File: src/rtl/pkg_write_controller_pkg.sv
// Shared definitions for the packet-buffer write side.
//
// Holds the write-controller state encoding and the default widths used by
// the controller, the table manager and the address manager.
//
// Optional feature macro used elsewhere in this slice: PKG_WRITE_STAT_EN.
package pkg_write_controller_pkg;

  localparam int DEF_ADDR_PAGE_NUM_LOG = 4;
  localparam int DEF_PAGE_WORD_LOG     = 2;
  localparam int DEF_DATA_WIDTH        = 8;

  typedef enum logic [1:0] {
    IDLE   = 2'd0,
    WRITE  = 2'd1,
    COMMIT = 2'd2,
    FETCH  = 2'd3
  } state_e;

endpackage

File: src/rtl/pkg_write_controller_if.sv
// Bus bundle between the write controller and its neighbours.
//
// Groups the upstream word stream, the free-address table pop port, the data
// table push port, the packet RAM write port and the packet-done pulse.
//   master : the write controller (drives in_ready, table pulses, RAM port,
//            pkg_done)
//   slave  : the environment (drives the word stream and free-table head)
//
// Stream handshake: a word (in_data, in_last) transfers on a rising clock
// edge where in_valid and in_ready are both high; in_valid may drop at any
// time and in_ready only rises while the controller owns a page.
interface pkg_write_controller_if
  import pkg_write_controller_pkg::*;
#(
  parameter int ADDR_PAGE_NUM_LOG = DEF_ADDR_PAGE_NUM_LOG,
  parameter int PAGE_WORD_LOG     = DEF_PAGE_WORD_LOG,
  parameter int ADDR_WIDTH        = ADDR_PAGE_NUM_LOG + PAGE_WORD_LOG,
  parameter int DATA_WIDTH        = DEF_DATA_WIDTH
);

  logic                         in_valid;
  logic [DATA_WIDTH-1:0]        in_data;
  logic                         in_last;
  logic                         in_ready;
  logic                         free_table_empty;
  logic [ADDR_PAGE_NUM_LOG-1:0] free_table_read_addr;
  logic                         free_table_read_req;
  logic                         data_table_write_req;
  logic [ADDR_PAGE_NUM_LOG-1:0] data_table_write_addr;
  logic                         ram_write_en;
  logic [ADDR_WIDTH-1:0]        ram_write_addr;
  logic [DATA_WIDTH-1:0]        ram_write_data;
  logic                         pkg_done;

  modport master (
    input  in_valid, in_data, in_last, free_table_empty, free_table_read_addr,
    output in_ready, free_table_read_req, data_table_write_req,
           data_table_write_addr, ram_write_en, ram_write_addr,
           ram_write_data, pkg_done
  );

  modport slave (
    output in_valid, in_data, in_last, free_table_empty, free_table_read_addr,
    input  in_ready, free_table_read_req, data_table_write_req,
           data_table_write_addr, ram_write_en, ram_write_addr,
           ram_write_data, pkg_done
  );

endinterface

File: src/rtl/pkg_write_stat.sv
// Packet and page statistics counters for the write controller.
//
// Ports:
//   clk, rst          : clock, asynchronous active-high reset
//   pkg_done_i        : one pulse per completed packet
//   page_commit_i     : one pulse per page pushed to the data table
//   stat_pkg_cnt_o    : completed packets, wraps 16'hFFFF -> 0
//   stat_page_cnt_o   : committed pages, wraps 16'hFFFF -> 0
//
// Only instantiated when PKG_WRITE_STAT_EN is defined.
module pkg_write_stat (
  input  logic        clk,
  input  logic        rst,
  input  logic        pkg_done_i,
  input  logic        page_commit_i,
  output logic [15:0] stat_pkg_cnt_o,
  output logic [15:0] stat_page_cnt_o
);

  logic [15:0] pkg_cnt_q, pkg_cnt_d;
  logic [15:0] page_cnt_q, page_cnt_d;

  // Natural 16-bit overflow gives the wrap to zero.
  always_comb begin
    pkg_cnt_d  = pkg_cnt_q;
    page_cnt_d = page_cnt_q;
    if (pkg_done_i)    pkg_cnt_d  = pkg_cnt_q + 16'd1;
    if (page_commit_i) page_cnt_d = page_cnt_q + 16'd1;
  end

  always_ff @(posedge clk or posedge rst) begin
    if (rst) begin
      pkg_cnt_q  <= '0;
      page_cnt_q <= '0;
    end else begin
      pkg_cnt_q  <= pkg_cnt_d;
      page_cnt_q <= page_cnt_d;
    end
  end

  assign stat_pkg_cnt_o  = pkg_cnt_q;
  assign stat_page_cnt_o = page_cnt_q;

endmodule

File: src/rtl/pkg_write_controller.sv
// Upstream write-side controller for the linked-list packet buffer.
//
// Pops a free page, streams packet words into RAM at {page, offset} with
// zero-cycle latency, and pushes each filled (or packet-final) page into the
// data table. A packet spanning several pages costs two bubble cycles per
// page boundary (COMMIT, FETCH).
//
// Ports:
//   clk, rst        : clock, asynchronous active-high reset
//   bus (master)    : word stream, free/data table ports, RAM port, pkg_done
//   state_o         : current FSM state, for observation
//   stat_pkg_cnt,
//   stat_page_cnt   : statistics, present only with PKG_WRITE_STAT_EN
//
// Configuration macro: PKG_WRITE_STAT_EN adds the statistics counters.
module pkg_write_controller
  import pkg_write_controller_pkg::*;
#(
  parameter int ADDR_PAGE_NUM_LOG = DEF_ADDR_PAGE_NUM_LOG,
  parameter int PAGE_WORD_LOG     = DEF_PAGE_WORD_LOG,
  parameter int ADDR_WIDTH        = ADDR_PAGE_NUM_LOG + PAGE_WORD_LOG,
  parameter int DATA_WIDTH        = DEF_DATA_WIDTH
) (
  input  logic                  clk,
  input  logic                  rst,
  pkg_write_controller_if.master bus,
`ifdef PKG_WRITE_STAT_EN
  output logic [15:0]           stat_pkg_cnt,
  output logic [15:0]           stat_page_cnt,
`endif
  output state_e                state_o
);

  localparam logic [PAGE_WORD_LOG-1:0] OFFSET_MAX = {PAGE_WORD_LOG{1'b1}};

  state_e                       state_q, state_d;
  logic [ADDR_PAGE_NUM_LOG-1:0] page_q, page_d;
  logic [PAGE_WORD_LOG-1:0]     offset_q, offset_d;
  logic                         last_q, last_d;
  logic                         pkg_done_q;

  logic                         in_ready;
  logic                         free_req;
  logic                         dt_req;
  logic                         ram_we;
  logic [ADDR_WIDTH-1:0]        ram_addr;

  always_comb begin
    state_d  = state_q;
    page_d   = page_q;
    offset_d = offset_q;
    last_d   = last_q;
    in_ready = 1'b0;
    free_req = 1'b0;
    dt_req   = 1'b0;
    ram_we   = 1'b0;
    unique case (state_q)
      IDLE: begin
        // A page is only claimed once a packet is actually offered.
        if (bus.in_valid && !bus.free_table_empty) begin
          free_req = 1'b1;
          page_d   = bus.free_table_read_addr;
          offset_d = '0;
          state_d  = WRITE;
        end
      end
      WRITE: begin
        in_ready = 1'b1;
        if (bus.in_valid) begin
          ram_we   = 1'b1;
          offset_d = offset_q + PAGE_WORD_LOG'(1);
          // Last word landing on the final offset is a single packet-end commit.
          if (bus.in_last || offset_q == OFFSET_MAX) begin
            last_d  = bus.in_last;
            state_d = COMMIT;
          end
        end
      end
      COMMIT: begin
        dt_req  = 1'b1;
        state_d = last_q ? IDLE : FETCH;
      end
      FETCH: begin
        // Continuation page is fetched without waiting for in_valid.
        if (!bus.free_table_empty) begin
          free_req = 1'b1;
          page_d   = bus.free_table_read_addr;
          offset_d = '0;
          state_d  = WRITE;
        end
      end
      default: state_d = IDLE;
    endcase
  end

  always_ff @(posedge clk or posedge rst) begin
    if (rst) begin
      state_q    <= IDLE;
      page_q     <= '0;
      offset_q   <= '0;
      last_q     <= 1'b0;
      pkg_done_q <= 1'b0;
    end else begin
      state_q    <= state_d;
      page_q     <= page_d;
      offset_q   <= offset_d;
      last_q     <= last_d;
      pkg_done_q <= (state_q == COMMIT) && last_q;
    end
  end

  assign ram_addr = {page_q, offset_q};

  // The IDLE pop is combinational from in_valid, so it is masked during reset
  // to keep every output low while rst is held.
  assign bus.in_ready              = in_ready;
  assign bus.free_table_read_req   = free_req && !rst;
  assign bus.data_table_write_req  = dt_req;
  assign bus.data_table_write_addr = page_q;
  assign bus.ram_write_en          = ram_we;
  assign bus.ram_write_addr        = ram_addr;
  assign bus.ram_write_data        = ram_we ? bus.in_data : '0;
  assign bus.pkg_done              = pkg_done_q;
  assign state_o                   = state_q;

`ifdef PKG_WRITE_STAT_EN
  pkg_write_stat u_stat (
    .clk             (clk),
    .rst             (rst),
    .pkg_done_i      (pkg_done_q),
    .page_commit_i   (dt_req),
    .stat_pkg_cnt_o  (stat_pkg_cnt),
    .stat_page_cnt_o (stat_page_cnt)
  );
`endif

endmodule

File: src/flat_wrapper.sv
// flat-port wrapper written by rule: the top's interface ports become plain ports
module pkg_write_controller_flat import pkg_write_controller_pkg::*;
#(
  parameter int ADDR_PAGE_NUM_LOG = DEF_ADDR_PAGE_NUM_LOG,
  parameter int PAGE_WORD_LOG     = DEF_PAGE_WORD_LOG,
  parameter int ADDR_WIDTH        = ADDR_PAGE_NUM_LOG + PAGE_WORD_LOG,
  parameter int DATA_WIDTH        = DEF_DATA_WIDTH
)
  (clk, rst, state_o, bus_in_valid, bus_in_data, bus_in_last, bus_free_table_empty, bus_free_table_read_addr, bus_in_ready, bus_free_table_read_req, bus_data_table_write_req, bus_data_table_write_addr, bus_ram_write_en, bus_ram_write_addr, bus_ram_write_data, bus_pkg_done);
  pkg_write_controller_if #(.ADDR_PAGE_NUM_LOG(ADDR_PAGE_NUM_LOG), .PAGE_WORD_LOG(PAGE_WORD_LOG), .ADDR_WIDTH(ADDR_WIDTH), .DATA_WIDTH(DATA_WIDTH)) bus_i ();
  input  logic clk;
  input  logic rst;
  output state_e state_o;
  input wire logic [$bits(bus_i.in_valid)-1:0] bus_in_valid;
  input wire logic [$bits(bus_i.in_data)-1:0] bus_in_data;
  input wire logic [$bits(bus_i.in_last)-1:0] bus_in_last;
  input wire logic [$bits(bus_i.free_table_empty)-1:0] bus_free_table_empty;
  input wire logic [$bits(bus_i.free_table_read_addr)-1:0] bus_free_table_read_addr;
  output wire logic [$bits(bus_i.in_ready)-1:0] bus_in_ready;
  output wire logic [$bits(bus_i.free_table_read_req)-1:0] bus_free_table_read_req;
  output wire logic [$bits(bus_i.data_table_write_req)-1:0] bus_data_table_write_req;
  output wire logic [$bits(bus_i.data_table_write_addr)-1:0] bus_data_table_write_addr;
  output wire logic [$bits(bus_i.ram_write_en)-1:0] bus_ram_write_en;
  output wire logic [$bits(bus_i.ram_write_addr)-1:0] bus_ram_write_addr;
  output wire logic [$bits(bus_i.ram_write_data)-1:0] bus_ram_write_data;
  output wire logic [$bits(bus_i.pkg_done)-1:0] bus_pkg_done;
  assign bus_i.in_valid = bus_in_valid;
  assign bus_i.in_data = bus_in_data;
  assign bus_i.in_last = bus_in_last;
  assign bus_i.free_table_empty = bus_free_table_empty;
  assign bus_i.free_table_read_addr = bus_free_table_read_addr;
  assign bus_in_ready = bus_i.in_ready;
  assign bus_free_table_read_req = bus_i.free_table_read_req;
  assign bus_data_table_write_req = bus_i.data_table_write_req;
  assign bus_data_table_write_addr = bus_i.data_table_write_addr;
  assign bus_ram_write_en = bus_i.ram_write_en;
  assign bus_ram_write_addr = bus_i.ram_write_addr;
  assign bus_ram_write_data = bus_i.ram_write_data;
  assign bus_pkg_done = bus_i.pkg_done;
  pkg_write_controller #(.ADDR_PAGE_NUM_LOG(ADDR_PAGE_NUM_LOG), .PAGE_WORD_LOG(PAGE_WORD_LOG), .ADDR_WIDTH(ADDR_WIDTH), .DATA_WIDTH(DATA_WIDTH)) u_core (.clk(clk), .rst(rst), .bus(bus_i), .state_o(state_o));
endmodule
File: config.mk
export PLATFORM = ihp-sg13g2
export DESIGN_NAME = pkg_write_controller_flat
export DESIGN_NICKNAME = d
export VERILOG_FILES = /design/src/rtl/pkg_write_controller_pkg.sv /design/src/rtl/pkg_write_controller_if.sv /design/src/rtl/pkg_write_stat.sv /design/src/rtl/pkg_write_controller.sv /design/src/flat_wrapper.sv
export SDC_FILE = /design/constraint.sdc
export NUM_CORES = 1
export LEC_CHECK = 0
export BUFFER_PORTS_ARGS = -buffer_cell sg13g2_buf_4
export CORE_ASPECT_RATIO = 1.25
export CORE_MARGIN = 25
export CORE_UTILIZATION = 25
export CTS_BUF_LIST = sg13g2_buf_16
export CTS_CLUSTER_SIZE = 8
export DETAILED_ROUTE_END_ITERATION = 12
export GPL_ROUTABILITY_DRIVEN = 0
export MAX_ROUTING_LAYER = Metal4
export SYNTH_ARGS = -nofsm -noshare
export SYNTH_HDL_FRONTEND = slang
export SYNTH_SLANG_ARGS = --single-unit
File: constraint.sdc
create_clock -name clk -period 2 [get_ports clk]
set_clock_uncertainty 0.05 [all_clocks]
set_input_delay 0.2 -clock clk [delete_from_list [all_inputs] [get_ports clk]]
set_output_delay 0.2 -clock clk [all_outputs]
set_load 0.02 [all_outputs]
==> After elaboration in Yosys (flattened, before gate mapping) <==
Index checks and enable logic that the tools add are counted.
{ "word_totals": {"regBits": 10, "input_bits": 17, "out_inout_bits": 25, "word_cells": 48} }
{ "op_classes": {"add_sub_neg": 1, "eq_ne": 8, "muxes": 21, "reduce_logical": 13} }
{ "ops": {"columns": ["op", "count"], "rows": [
  ["$mux W2", 8],
  ["$mux W4", 2],
  ["$mux W8", 1],
  ["$pmux W2 S4", 1],
  ["$pmux W4 S2", 1],
  ["$reduce_and A4 Y1", 2],
  ["$eq A2 B2 Y1 const B", 3],
  ["$mux W1", 6],
  ["$pmux W2 S3", 1],
  ["$reduce_and A3 Y1", 2],
  ["$ne A2 B1 Y1 const B", 2],
  ["$ne A2 B2 Y1 const B", 2],
  ["$logic_and A1 B1 Y1", 3],
  ["$reduce_bool A3 Y1", 1],
  ["$add A2 B1 Y2 const B", 1],
  ["$eq A2 B1 Y1 const B", 1],
  ["$logic_not A1 Y1", 2],
  ["$logic_not A2 Y1", 1],
  ["$pmux W1 S2", 1],
  ["$reduce_bool A2 Y1", 1],
  ["$logic_or A1 B1 Y1", 1]
]} }

==> Longest topological paths before layout <==
Gate-level depths: netlist of run 1.
{ "logic_depth": {"word_depth": 5, "mapped_depth": 7, "depth_no_buf": 6} }

==> Worst setup path before layout of run 1 <==
OpenSTA, ideal clock, no wires.
{ "synth_timing": {"path_type": "register to output", "from": "reg u_core.state_q[1], in the netlist u_core.state_o[1]", "to": "out bus_free_table_read_req", "arrival_ps": 804, "required_ps": 1750, "path_slack_ps": 946, "path_stages_with_launch": 6, "n_path_buf": 1, "cell_sequence": "dfrbpq_1 -> buf_8 -> nand2b_2 -> nor2_1 -> nor2_1 -> nor3_1"} }
{ "synth_via": {"elab_chain_len": 3, "word_cells_on_any_way": 4, "cone_classes": "eq/ne: 1; mux: 1; reduce/logical: 2"} }
{ "synth_lines": {"columns": ["element", "line", "text"], "rows": [
  ["start, declared", "pkg_write_controller.sv:36", "state_e state_q, state_d;"],
  ["start signal, assigned", "pkg_write_controller.sv:104", "state_q <= state_d;"],
  ["$eq A2 B2 Y1 or $logic_not A2 Y1 (tied branches)", "pkg_write_controller.sv:57", "unique case (state_q)"],
  ["$pmux W1 S2 (*)", "pkg_write_controller.sv:57", null],
  ["$logic_and A1 B1 Y1 (*)", "pkg_write_controller.sv:117", "assign bus.free_table_read_req = free_req && !rst;"],
  ["end, declared", "flat_wrapper.sv:20", "output wire logic [$bits(bus_i.free_table_read_req)-1:0] bus_free_table_read_req;"]
]} }
Every way passes the cells marked *; elsewhere a longest branch is shown, timed or not.

==> Worst setup path after layout of run 1 <==
{ "layout_timing": {"from": "reg u_core.state_q[0], in the netlist u_core.state_o[0]", "to": "out bus_ram_write_data[4]"} }
{ "layout_via": {"elab_chain_len": 3} }
{ "layout_lines": {"columns": ["element", "line", "text"], "rows": [
  ["$eq A2 B1 Y1", "pkg_write_controller.sv:57", null],
  ["$mux W1", "pkg_write_controller.sv:57", null],
  ["$mux W8", "pkg_write_controller.sv:122", "assign bus.ram_write_data = ram_we ? bus.in_data : '0;"],
  ["end, declared", "flat_wrapper.sv:25", "output wire logic [$bits(bus_i.ram_write_data)-1:0] bus_ram_write_data;"]
]} }
Every way passes these cells.

==> metrics.md, run 1 <==
| Metric | Value |
|---|---|
| Outcome | finished, final reports clean |
| Placeable Area | ~0.0048 mm^2 |
| Crit Path Category | flop to primary output |
| Register area share after synthesis | about two fifths |
| Avg WL per Cell | 26.00 um |
| Final wirelength | between 3000 and 4000 um |
| I/O Buffers | 41 |
| Max VDD drop | 5.687 mV |
| Max-fanout violation count | 0 |
| Placed instance area | 0.001802 mm^2 |
| Boundary pin count | 42 |
| Final worst slack | approximately 0.71 ns |
| FP Rows | 20 |
| Metal4 routed WL | ~39 um |
| DP HPWL | roughly 2900 um |
| Largest net degree at the start of global routing | 9 |
| Least-Margin Pin Slew | 0.1945 ns |
| YS warnings | 1 |
| Worst stage delay on the critical path | between 0.2 and 0.3 ns |
| Final nets | between 100 and 150 |
| Crit-path cells | nand2b_2, inv_4, nand2_2, inv_4, buf_1, and2_1, buf_4 |
| CP max stage cell | dfrbpq_1 |
| CP Depth | 7 |
| Clock slew at reported path FFs | approximately 0.02 ns |
| RSZ-0062 raised after global routing | false |
| Clk buf depth | 2 |
| Cell Area, Synth | 0.001256 mm^2 |
| Antenna-violating nets left | 0 |
| Yosys cell types | 22 |
| Tcrit/Tclk final | approximately 64% |
| Starting Density | about a quarter |
| Setup Fix Bufs, Post-CTS | 0 |
| Area delta synth->final | 54.34% |
| CP top delay family | buffers and inverters |
| Power density over cell area | 711.0 mW/mm^2 |
| Overall Power | around 1.4 mW |
| CTS tree | done |
| CTS Hold Bufs | 0 |
| DRT Metal2 WL | approximately 1700 um |
| DRC | 0 |
| GRT overflow | 0 |
| Syn_nets | between 100 and 150 |
| Worst Setup End Kind | primary output |
| Leak | about 190 nW |
| Worst path required time | between 1.5 and 2 ns |
| Layout cell share with drive strength beyond 1 | 40.77% |
| Cell depth of the worst flop-to-flop path | 5 |
| Clock buffer count from CTS | 3 |
| Peak Freq | 777.1 MHz |
| Worst slew margin | 92.24% |
| Vias in the first global route | around 730 |
| Global-route wire length before repair | 5040 um |
| Metal3 wire len | between 1500 and 2000 um |
| Post-Syn Area per Cell | 14.27 um^2 |
| Die footprint | 0.01465 mm^2 |
| Hold depth | 3 |
| Via Count | 654 |
| Root Buffer | buf_16 |
| Fillers | approximately 310 |
| Setup violations, final | 0 |
| Worst r2r src | u_core.state_o[0] |
| Hold violation count in the final report | 0 |
| DR iter-0 viols | 24 |
| Fin cells | 130 |
| Num Clock Sinks | 10 |
| Die width | 113.4 um |
| Reg2Reg Setup Slack | approximately 1.1 ns |
| Total global-route track usage | under 10% |
| Placed cell count | between 100 and 150 |
| CP startpoint | u_core.state_o[0] |
| Worst-Skew Late Latency | around 0.12 ns |
| Post-CTS sizing | 0 |
| Setup TNS | 0 ns |
| Worst Min Path Start | bus_in_last |
| Post-synthesis instance total | just under 90 |
| Drt pass-1 iters | 2 |
| Die H | around 130 um |
| End point of the critical path | bus_ram_write_data[4] |
| Initial antenna violation count | 0 |
| Fin area | 0.001938 mm^2 |
| Worst Path Arrival | ~1.0 ns |
| Max_cap viols | 0 |
| # Taps | 0 |
| CP Launch Type | flop |
| Count of pins over their slew limit | 0 |
| Drt via density | roughly 5.0 |
| Most frequent cell on the critical path | inv_4 |
| R2R Path End | u_core.bus.data_table_write_addr[1] |
| Critical path fanouts, max | 8 |
| Placement Setup Slack | roughly 0.84 ns |
| Crit path buffers/inverters | 4 |
| Synth Register Bits | 10 |
| Diodes inserted | 0 |
| Final worst path period need | about 1.3 ns |
| H-tree levels | 1 |
| HP Class | primary input to flop |
placed cells by master, fill, tap and decap left out, types with 2 or more instances in the layout:
cell       n
buf_4     41
and2_1    11
dfrbpq_1  10
o21ai_1    8
nand2_1    8
nor2b_1    6
nor2_1     6
nand2b_2   5
a22oi_1    5
buf_1      5
inv_1      4
nor3_1     3
mux2_1     3
nand3_1    3
buf_16     3
inv_4      2
a21oi_1    2
power breakdown:
| group | switching, mW | internal, mW |
|---|---|---|
| clock network | 0.0624 | 0.218 |
| registers | 0.0716 | 0.398 |
| logic | 0.307 | 0.321 |
| total | 0.441 | 0.936 |
worst min path at each step:
| stage | slack, ns | end |
|---|---|---|
| 2_1_floorplan | 0.23 | u_core.bus.pkg_done |
| 3_3_place_gp | 0.25 | u_core.bus.pkg_done |
| 3_5_place_dp | 0.25 | u_core.bus.pkg_done |
| 4_1_cts | 0.23 | u_core.last_q |
| 5_1_grt | 0.25 | u_core.last_q |
| 6_report | 0.23 | u_core.last_q |
worst min-delay path: stages:
cell     delay (ns)
buf_4          0.06
a22oi_1        0.08
inv_1          0.03
logic make-up after synthesis:
family / count (synthesis) / synth area share [%]
buffers and inverters: 13 / 10.26
AND/OR/NAND/NOR: 46 / 33.82
flip-flops: 10 / 39.02
AO/OA/AOI/OAI: 16 / 12.56
multiplexers: 3 / 4.336
registers in the layout, indices dropped and copies added, names as in the netlist:
register / count
u_core.bus.pkg_done: 1
u_core.state_o: 2
u_core.last_q: 1
u_core.bus.data_table_write_addr: 4
u_core.offset_q: 2
per-stage QoR:
| step | util, % | hold WS, ns |
|---|---|---|
| global placement | 37.90 | 0.2467 |
| CTS | 40.76 | 0.2282 |
| finish | 40.76 | 0.2335 |
| detailed placement | 37.90 | 0.2498 |
| global route | 40.76 | 0.2532 |
| floorplan | - | 0.2275 |
metal layers:
| metal | vias up | part of all wire (%) | GRT usage (%) |
|---|---|---|---|
| Metal5 | - | 0 | - |
| Metal3 | 4 | 50 | 5.775 |
| Metal4 | 0 | 1.2 | 0.03328 |
| Metal2 | 271 | 49 | 8.020 |
| Metal1 | 379 | - | - |
synthesized netlist by cell type:
master | n | area share (%)
and2_1 | 11 | 7.9
dfrbpq_1 | 10 | 39
nand2_1 | 8 | 4.6
o21ai_1 | 8 | 5.8
nor2_1 | 6 | 3.5
nor2b_1 | 6 | 4.3
a22oi_1 | 5 | 4.3
nand2b_2 | 5 | 5.8
buf_1 | 4 | 2.3
inv_1 | 4 | 1.7
mux2_1 | 3 | 4.3
nand3_1 | 3 | 2.2
nor3_1 | 3 | 2.2
a21oi_1 | 2 | 1.4
buf_8 | 2 | 3.8
inv_4 | 2 | 1.7
a21o_1 | 1 | 1.0
buf_2 | 1 | 0.72
nand2_2 | 1 | 0.87
nand2b_1 | 1 | 0.72
nand4_1 | 1 | 0.87
nor2_2 | 1 | 0.87
cell type report:
cell class                      instances  area [um^2]  area share, %
Inverter                                6        43.55          2.247
Timing Repair Buffer                   46        631.4          32.58
Multi-Input combinational cell         65        636.9          32.87
Clock buffer                            3        136.1          7.022
Sequential cell                        10        489.9          25.28
Power figures use the tool's default switching activity.
==> inputs of run 2 (changes only) <==
ABC_AREA = 1   (was unset)
CORE_ASPECT_RATIO = unset   (was 1.25)
clock period = 1.1 ns   (was 2 ns; I/O delays follow)
==> metrics.md, run 2 <==
| Metric | Value |
|---|---|
| Yosys cell types | 15 |
| YS warnings | 1 |
| Combinational Power Share | 43.8% |
| Final wirelength | around 3200 um |
| CTS tree | done |
| Root Buffer | buf_16 |
| Hold violation count in the final report | 0 |
| Hold WS | around 0.11 ns |
| Switching pwr | around 760 uW |
| Die width | 115.3 um |
| Placeable Area | around 0.004 mm^2 |
| Leak | around 150 nW |
| Sequential share of power | around a third |
| Final worst slack | just over 0.08 ns |
| Hold depth | 3 |
| Final worst path period need | 1.017 ns |
| Max-fanout violation count | 0 |
| Drt pass-1 iters | 4 |
| Commonest non-fill, non-tap cells in the layout | buf_4 (42), nand2_1 (15), inv_1 (11), nor2b_1 (11), o21ai_1 (9) |
| Post-synthesis instance total | 82 |
| Via Count | 629 |
| Clock buffer count from CTS | 3 |
| Global-route Metal3 utilization | ~6.6% |
| Biggest area consumer among synthesized cells | dfrbpq_1 |
| Reg2Reg Setup Slack | ~0.19 ns |
| GRT busiest layer | Metal2 |
| Starting Density | between 20% and 30% |
| Placement Setup Slack | 0.06233 ns |
| Die footprint | roughly 0.013 mm^2 |
| Power density over cell area | between 1000 and 1500 mW/mm^2 |
| Num Clock Sinks | 10 |
| Commonest cells post-synth | nand2_1 (15), inv_1 (11), nor2b_1 (11) |
| Fillers | ~250 |
| HP Class | primary input to flop |
| Clock slew at reported path FFs | 0.02 ns |
| Avg WL per Cell | about 25 um |
| Max reg flops | 4 |
| Critical path fanouts, max | 8 |
| Largest net degree at the start of global routing | 9 |
| Worst Setup End Kind | primary output |
| Worst path required time | roughly 0.94 ns |
| Cell depth of the worst flop-to-flop path | 7 |
| Top-count cell post-synth | nand2_1 |
| Max VDD drop | ~5.5 mV |
| Worst r2r src | u_core.state_o[0] |
| Register area share after synthesis | approximately 46% |
| Synth top area share | a little under half |
| Worst-Skew Late Latency | around 0.12 ns |
| Synth Register Bits | 10 |
| Worst slew margin | between 90% and 100% |
| R2R Path End | u_core.offset_q[0] |
| Worst Hold Endpoint | u_core.bus.data_table_write_addr[0] |
| Fin area | roughly 0.0018 mm^2 |
| Metal2 Usage GRT | between 6 and 7% |
| Vias in the first global route | about 650 |
| Setup violations, final | 0 |
| Syn_nets | 99 |
| Global-route wire length before repair | approximately 4700 um |
| Count of pins over their slew limit | 0 |
| Diodes inserted | 0 |
| Outcome | finished, final reports clean |
| Pint | approximately 1.6 mW |
| Clock power frac | between 20% and 30% |
| Most common cell after layout, fill and taps aside | buf_4 |
| Metal4 routed WL | between 20 and 30 um |
| Placed instance area | roughly 0.0016 mm^2 |
| GR Metal4 Demand/Resource | 0% |
| Final nets | roughly 150 |
| H-tree levels | 1 |
| Synth Flop Type | dfrbpq_1 |
| GRT overflow | 0 |
| Layout cell share with drive strength beyond 1 | between 40% and 50% |
| I/O Buffers | 41 |
| Drt via density | around 5 |
| Switching fraction of total power | 32.01% |
| Largest cells by area after synthesis | dfrbpq_1 (46%), nand2_1 (10%), nor2b_1 (9.4%) |
| Cell Area, Synth | 0.001067 mm^2 |
| Area delta synth->final | 70.75% |
| DP HPWL | 2804 um |
| Die H | 115.3 um |
| Tcrit/Tclk final | 92.44% |
| Max_cap viols | 0 |
| FP Rows | 16 |
| # Taps | 0 |
| Worst Path Arrival | between 0.8 and 0.9 ns |
| Metal3 wire len | around 1900 um |
| Overall Power | about 2.4 mW |
| DRC | 0 |
| DRT Metal2 WL | roughly 1300 um |
| Crit Path Category | flop to primary output |
| Least-Margin Pin Slew | roughly 0.12 ns |
| Total global-route track usage | 4.638% |
| Peak Freq | about 1000 MHz |
| Boundary pin count | between 40 and 50 |
| Initial antenna violation count | 0 |
| Antenna-violating nets left | 0 |
| CP Launch Type | flop |
| Post-Syn Area per Cell | 13.01 um^2 |
| DR iter-0 viols | 30 |
| Worst Min Path Start | bus_free_table_read_addr[0] |
| Clk buf depth | 2 |
==> run 2: power groups by stage <==
stage | clock (mW) | combinational [mW] | sequential, mW
floorplan | 0 | 0.459 | 0.878
global placement | 0 | 0.985 | 0.820
detailed placement | 0 | 0.997 | 0.827
CTS | 0.515 | 1.00 | 0.830
global route | 0.532 | 1.14 | 0.851
finish | 0.509 | 1.04 | 0.829
==> run 2: cells by family (layout without fill, tap and decap cells) <==
kind of cell / count (synthesis) / count (layout) / share of synthesized area, %
buffers and inverters: 17 / 63 / 10.71
AND/OR/NAND/NOR: 44 / 44 / 34.01
flip-flops: 10 / 10 / 45.92
AO/OA/AOI/OAI: 11 / 11 / 9.354
==> run 2: how the worst max path moves through the flow <==
stage	start	endpoint	slack (ns)	depth (start not counted)
6_report	u_core.state_o[0]	bus_ram_write_data[3]	0.08	6
5_1_grt	u_core.state_o[0]	bus_ram_write_data[6]	-0.0006	6
4_1_cts	u_core.state_o[0]	bus_ram_write_data[0]	0.01	6
3_5_place_dp	u_core.state_o[0]	bus_ram_write_data[0]	0.06	6
3_3_place_gp	u_core.state_o[0]	bus_ram_write_data[5]	0.13	6
2_1_floorplan	u_core.state_o[0]	bus_ram_write_data[0]	0.14	5
==> run 2: worst max-delay path, cell delays in order, from the launching register on <==
cell and delay, ns:
dfrbpq_2 0.22, inv_4 0.04, nor2_2 0.09, nand2_2 0.09
buf_4 0.11, nor2b_1 0.07, buf_4 0.12
==> run 2: per-stage QoR <==
stage	std cells	util, %	TNS, ns
floorplan	82	-	0
global placement	120	41.71	0
detailed placement	120	41.71	0
CTS	123	45.28	0
global route	128	46.48	-0.0006233
finish	128	46.48	0
==> run 2: cell type report <==
cell class / count / area [um^2] / area share (%)
Timing Repair Buffer: 48 / 655.0 / 35.96
Sequential cell: 10 / 493.5 / 27.09
Multi-Input combinational cell: 55 / 466.3 / 25.60
Clock buffer: 3 / 136.1 / 7.470
Inverter: 12 / 70.76 / 3.884
==> run 2: per-layer routing <==
layer / up-vias / part of all wire, %
Metal1: 352 / -
Metal2: 273 / 42
Metal3: 4 / 57
Metal4: 0 / 0.90
Metal5: - / 0
==> run 2: timing repair <==
item                       in CTS  in global routing
setup endpoints to repair       8                  9
setup buffers                   0                  5
pin swaps                       1                  2
hold buffers                    0                  0
resized for setup               2                  3
==> inputs of run 3 (changes only) <==
REMOVE_ABC_BUFFERS = 1   (was unset)
clock period = 0.93 ns   (was 1.1 ns; I/O delays follow)
==> metrics.md, run 3 (synthesized netlist as in run 2, its figures left out) <==
| Metric | Value |
|---|---|
| Setup violations, final | 1 |
| Most common cell after layout, fill and taps aside | buf_4 |
| Placed cell count | ~120 |
| Fin area | approximately 0.0019 mm^2 |
| Boundary pin count | 42 |
| Diodes inserted | 0 |
| Peak Freq | 1067 MHz |
| Metal4 routed WL | 21 um |
| H-tree levels | 1 |
| Critical path fanouts, max | 8 |
| CP max stage cell | dfrbpq_2 |
| Final wirelength | approximately 3400 um |
| Layout cell share with drive strength beyond 1 | between 50% and 60% |
| Root Buffer | buf_16 |
| Total global-route track usage | 4.618% |
| DRC | 0 |
| # Taps | 0 |
| Hold depth | 3 |
| Crit-path cells | inv_4, nor2_2, nand2_2, buf_8, nor2b_1, buf_4 |
| Hold violation count in the final report | 0 |
| Clk buf depth | 2 |
| GRT overflow | 0 |
| Worst-Skew Late Latency | 0.12 ns |
| Num Clock Sinks | 10 |
| Via Count | between 600 and 700 |
| Max reg flops | 4 |
| DRT Metal2 WL | between 1000 and 1500 um |
| Placed instance area | roughly 0.0017 mm^2 |
| Final nets | between 100 and 150 |
| Tcrit/Tclk final | 100.8% |
| Power density over cell area | about 1500 mW/mm^2 |
| Area delta synth->final | 82.48% |
| Sequential Area | between 400 and 500 um^2 |
| Die footprint | roughly 0.013 mm^2 |
| Drt via density | between 5 and 6 |
| Failing checks | negative setup slack |
| Overall Power | around 3 mW |
| Leak | approximately 140 nW |
| Commonest non-fill, non-tap cells in the layout | buf_4 (37), nand2_1 (11), inv_1 (10) |
| FP Rows | 16 |
| DP HPWL | around 2800 um |
| Uppermost layer routed | Metal4 |
| Worst slew margin | a little over nine tenths |
| Reg2Reg Setup Slack | ~0.02 ns |
| Crit Path Category | flop to primary output |
| Largest net degree at the start of global routing | 9 |
| Die H | 115.3 um |
| Worst Setup End Kind | primary output |
| CP Launch Type | flop |
| Placeable Area | a little under 0.004 mm^2 |
| Global-route wire length before repair | ~4900 um |
| Worst path required time | between 0.7 and 0.8 ns |
| Drt pass-1 iters | 4 |
| R2R Path End | u_core.bus.data_table_write_addr[1] |
| Max VDD drop | 6.021 mV |
| Least-Margin Pin Slew | 0.1470 ns |
| Worst Hold Endpoint | u_core.bus.data_table_write_addr[3] |
| Multi-input logic area | between 500 and 600 um^2 |
| Outcome | complete, but fails checks |
| Max_cap viols | 0 |
| Cell depth of the worst flop-to-flop path | 6 |
| I/O Buffers | between 40 and 50 |
| Metal3 wire len | 1852 um |
| Die width | about 120 um |
| Final worst path period need | around 0.94 ns |
| Fillers | 240 |
| Worst Path Arrival | ~0.8 ns |
| Vias in the first global route | roughly 700 |
| CTS tree | done |
| Final worst slack | -0.007128 ns |
| Antenna-violating nets left | 0 |
| Starting Density | 27.22% |
| Worst stage delay on the critical path | around 0.22 ns |
| RSZ-0062 raised after global routing | true |
| Fin cells | between 100 and 150 |
| CP startpoint | u_core.state_o[0] |
| Clock buffer count from CTS | 3 |
| DR iter-0 viols | 25 |
| Avg WL per Cell | between 20 and 30 um |
| CTS Hold Bufs | 0 |
| Worst Min Path Start | bus_free_table_read_addr[3] |
| Count of pins over their slew limit | 0 |
| Initial antenna violation count | 0 |
| Worst r2r src | u_core.state_o[1] |
| Clock slew at reported path FFs | around 0.020 ns |
| Max-fanout violation count | 0 |
| HP Class | primary input to flop |
-- run 3: cell count changes in the layout (fill, tap and decap cells not counted), sizes merged --
| cell | delta |
|---|---|
| buf | +2 |
-- run 3: how the worst max path moves through the flow --
stage / endpoint / slack, ns
floorplan: u_core.offset_q[0] / -0.11
global placement: u_core.bus.data_table_write_addr[2] / 0.01
detailed placement: u_core.bus.data_table_write_addr[2] / -0.003
CTS: bus_free_table_read_req / 0.001
global route: bus_free_table_read_req / -0.05
finish: bus_ram_write_data[3] / -0.007
-- run 3: critical path, delay by kind of cell, from the launching register on --
| kind | cells | cell delay, ns |
|---|---|---|
| buf+inv | 3 | 0.25 |
| simple gates | 3 | 0.21 |
| flops | 1 | 0.22 |
-- run 3: metrics by stage --
| step | setup slack (ns) | hold WS [ns] | utilization, % | TNS, ns |
|---|---|---|---|---|
| finish | -0.007128 | 0.08797 | 49.68 | -0.007128 |
| global route | -0.05164 | 0.09161 | 49.68 | -0.4492 |
| CTS | 0.001158 | 0.09147 | 46.34 | 0 |
| detailed placement | -0.003304 | 0.2180 | 42.13 | -0.003634 |
| global placement | 0.01216 | 0.2118 | 42.13 | 0 |
| floorplan | -0.1065 | 0.1424 | - | -0.3716 |
-- run 3: repair_timing --
action,CTS,global route
resized for setup,5,20
setup buffers,2,3
pin swaps,3,5
setup endpoints to repair,14,17
-- run 3: final cells by class --
type | instances | share of cell area (%)
clock buffer | 3 | 6.990
sequential | 10 | 25.35
timing repair buffer | 50 | 37.65
inverter | 12 | 3.728
multi-input combinational | 55 | 26.28
-- run 3: power by group --
group,total (mW),switching (mW),internal [mW]
logic,1.36,0.675,0.682
clock network,0.605,0.136,0.469
registers,0.971,0.114,0.857
-- run 3: layer usage --
| metal | vias up | track usage (%) |
|---|---|---|
| Metal1 | 354 | - |
| Metal2 | 311 | 6.606 |
| Metal3 | 5 | 6.651 |
| Metal4 | 0 | 0 |
| Metal5 | - | - |
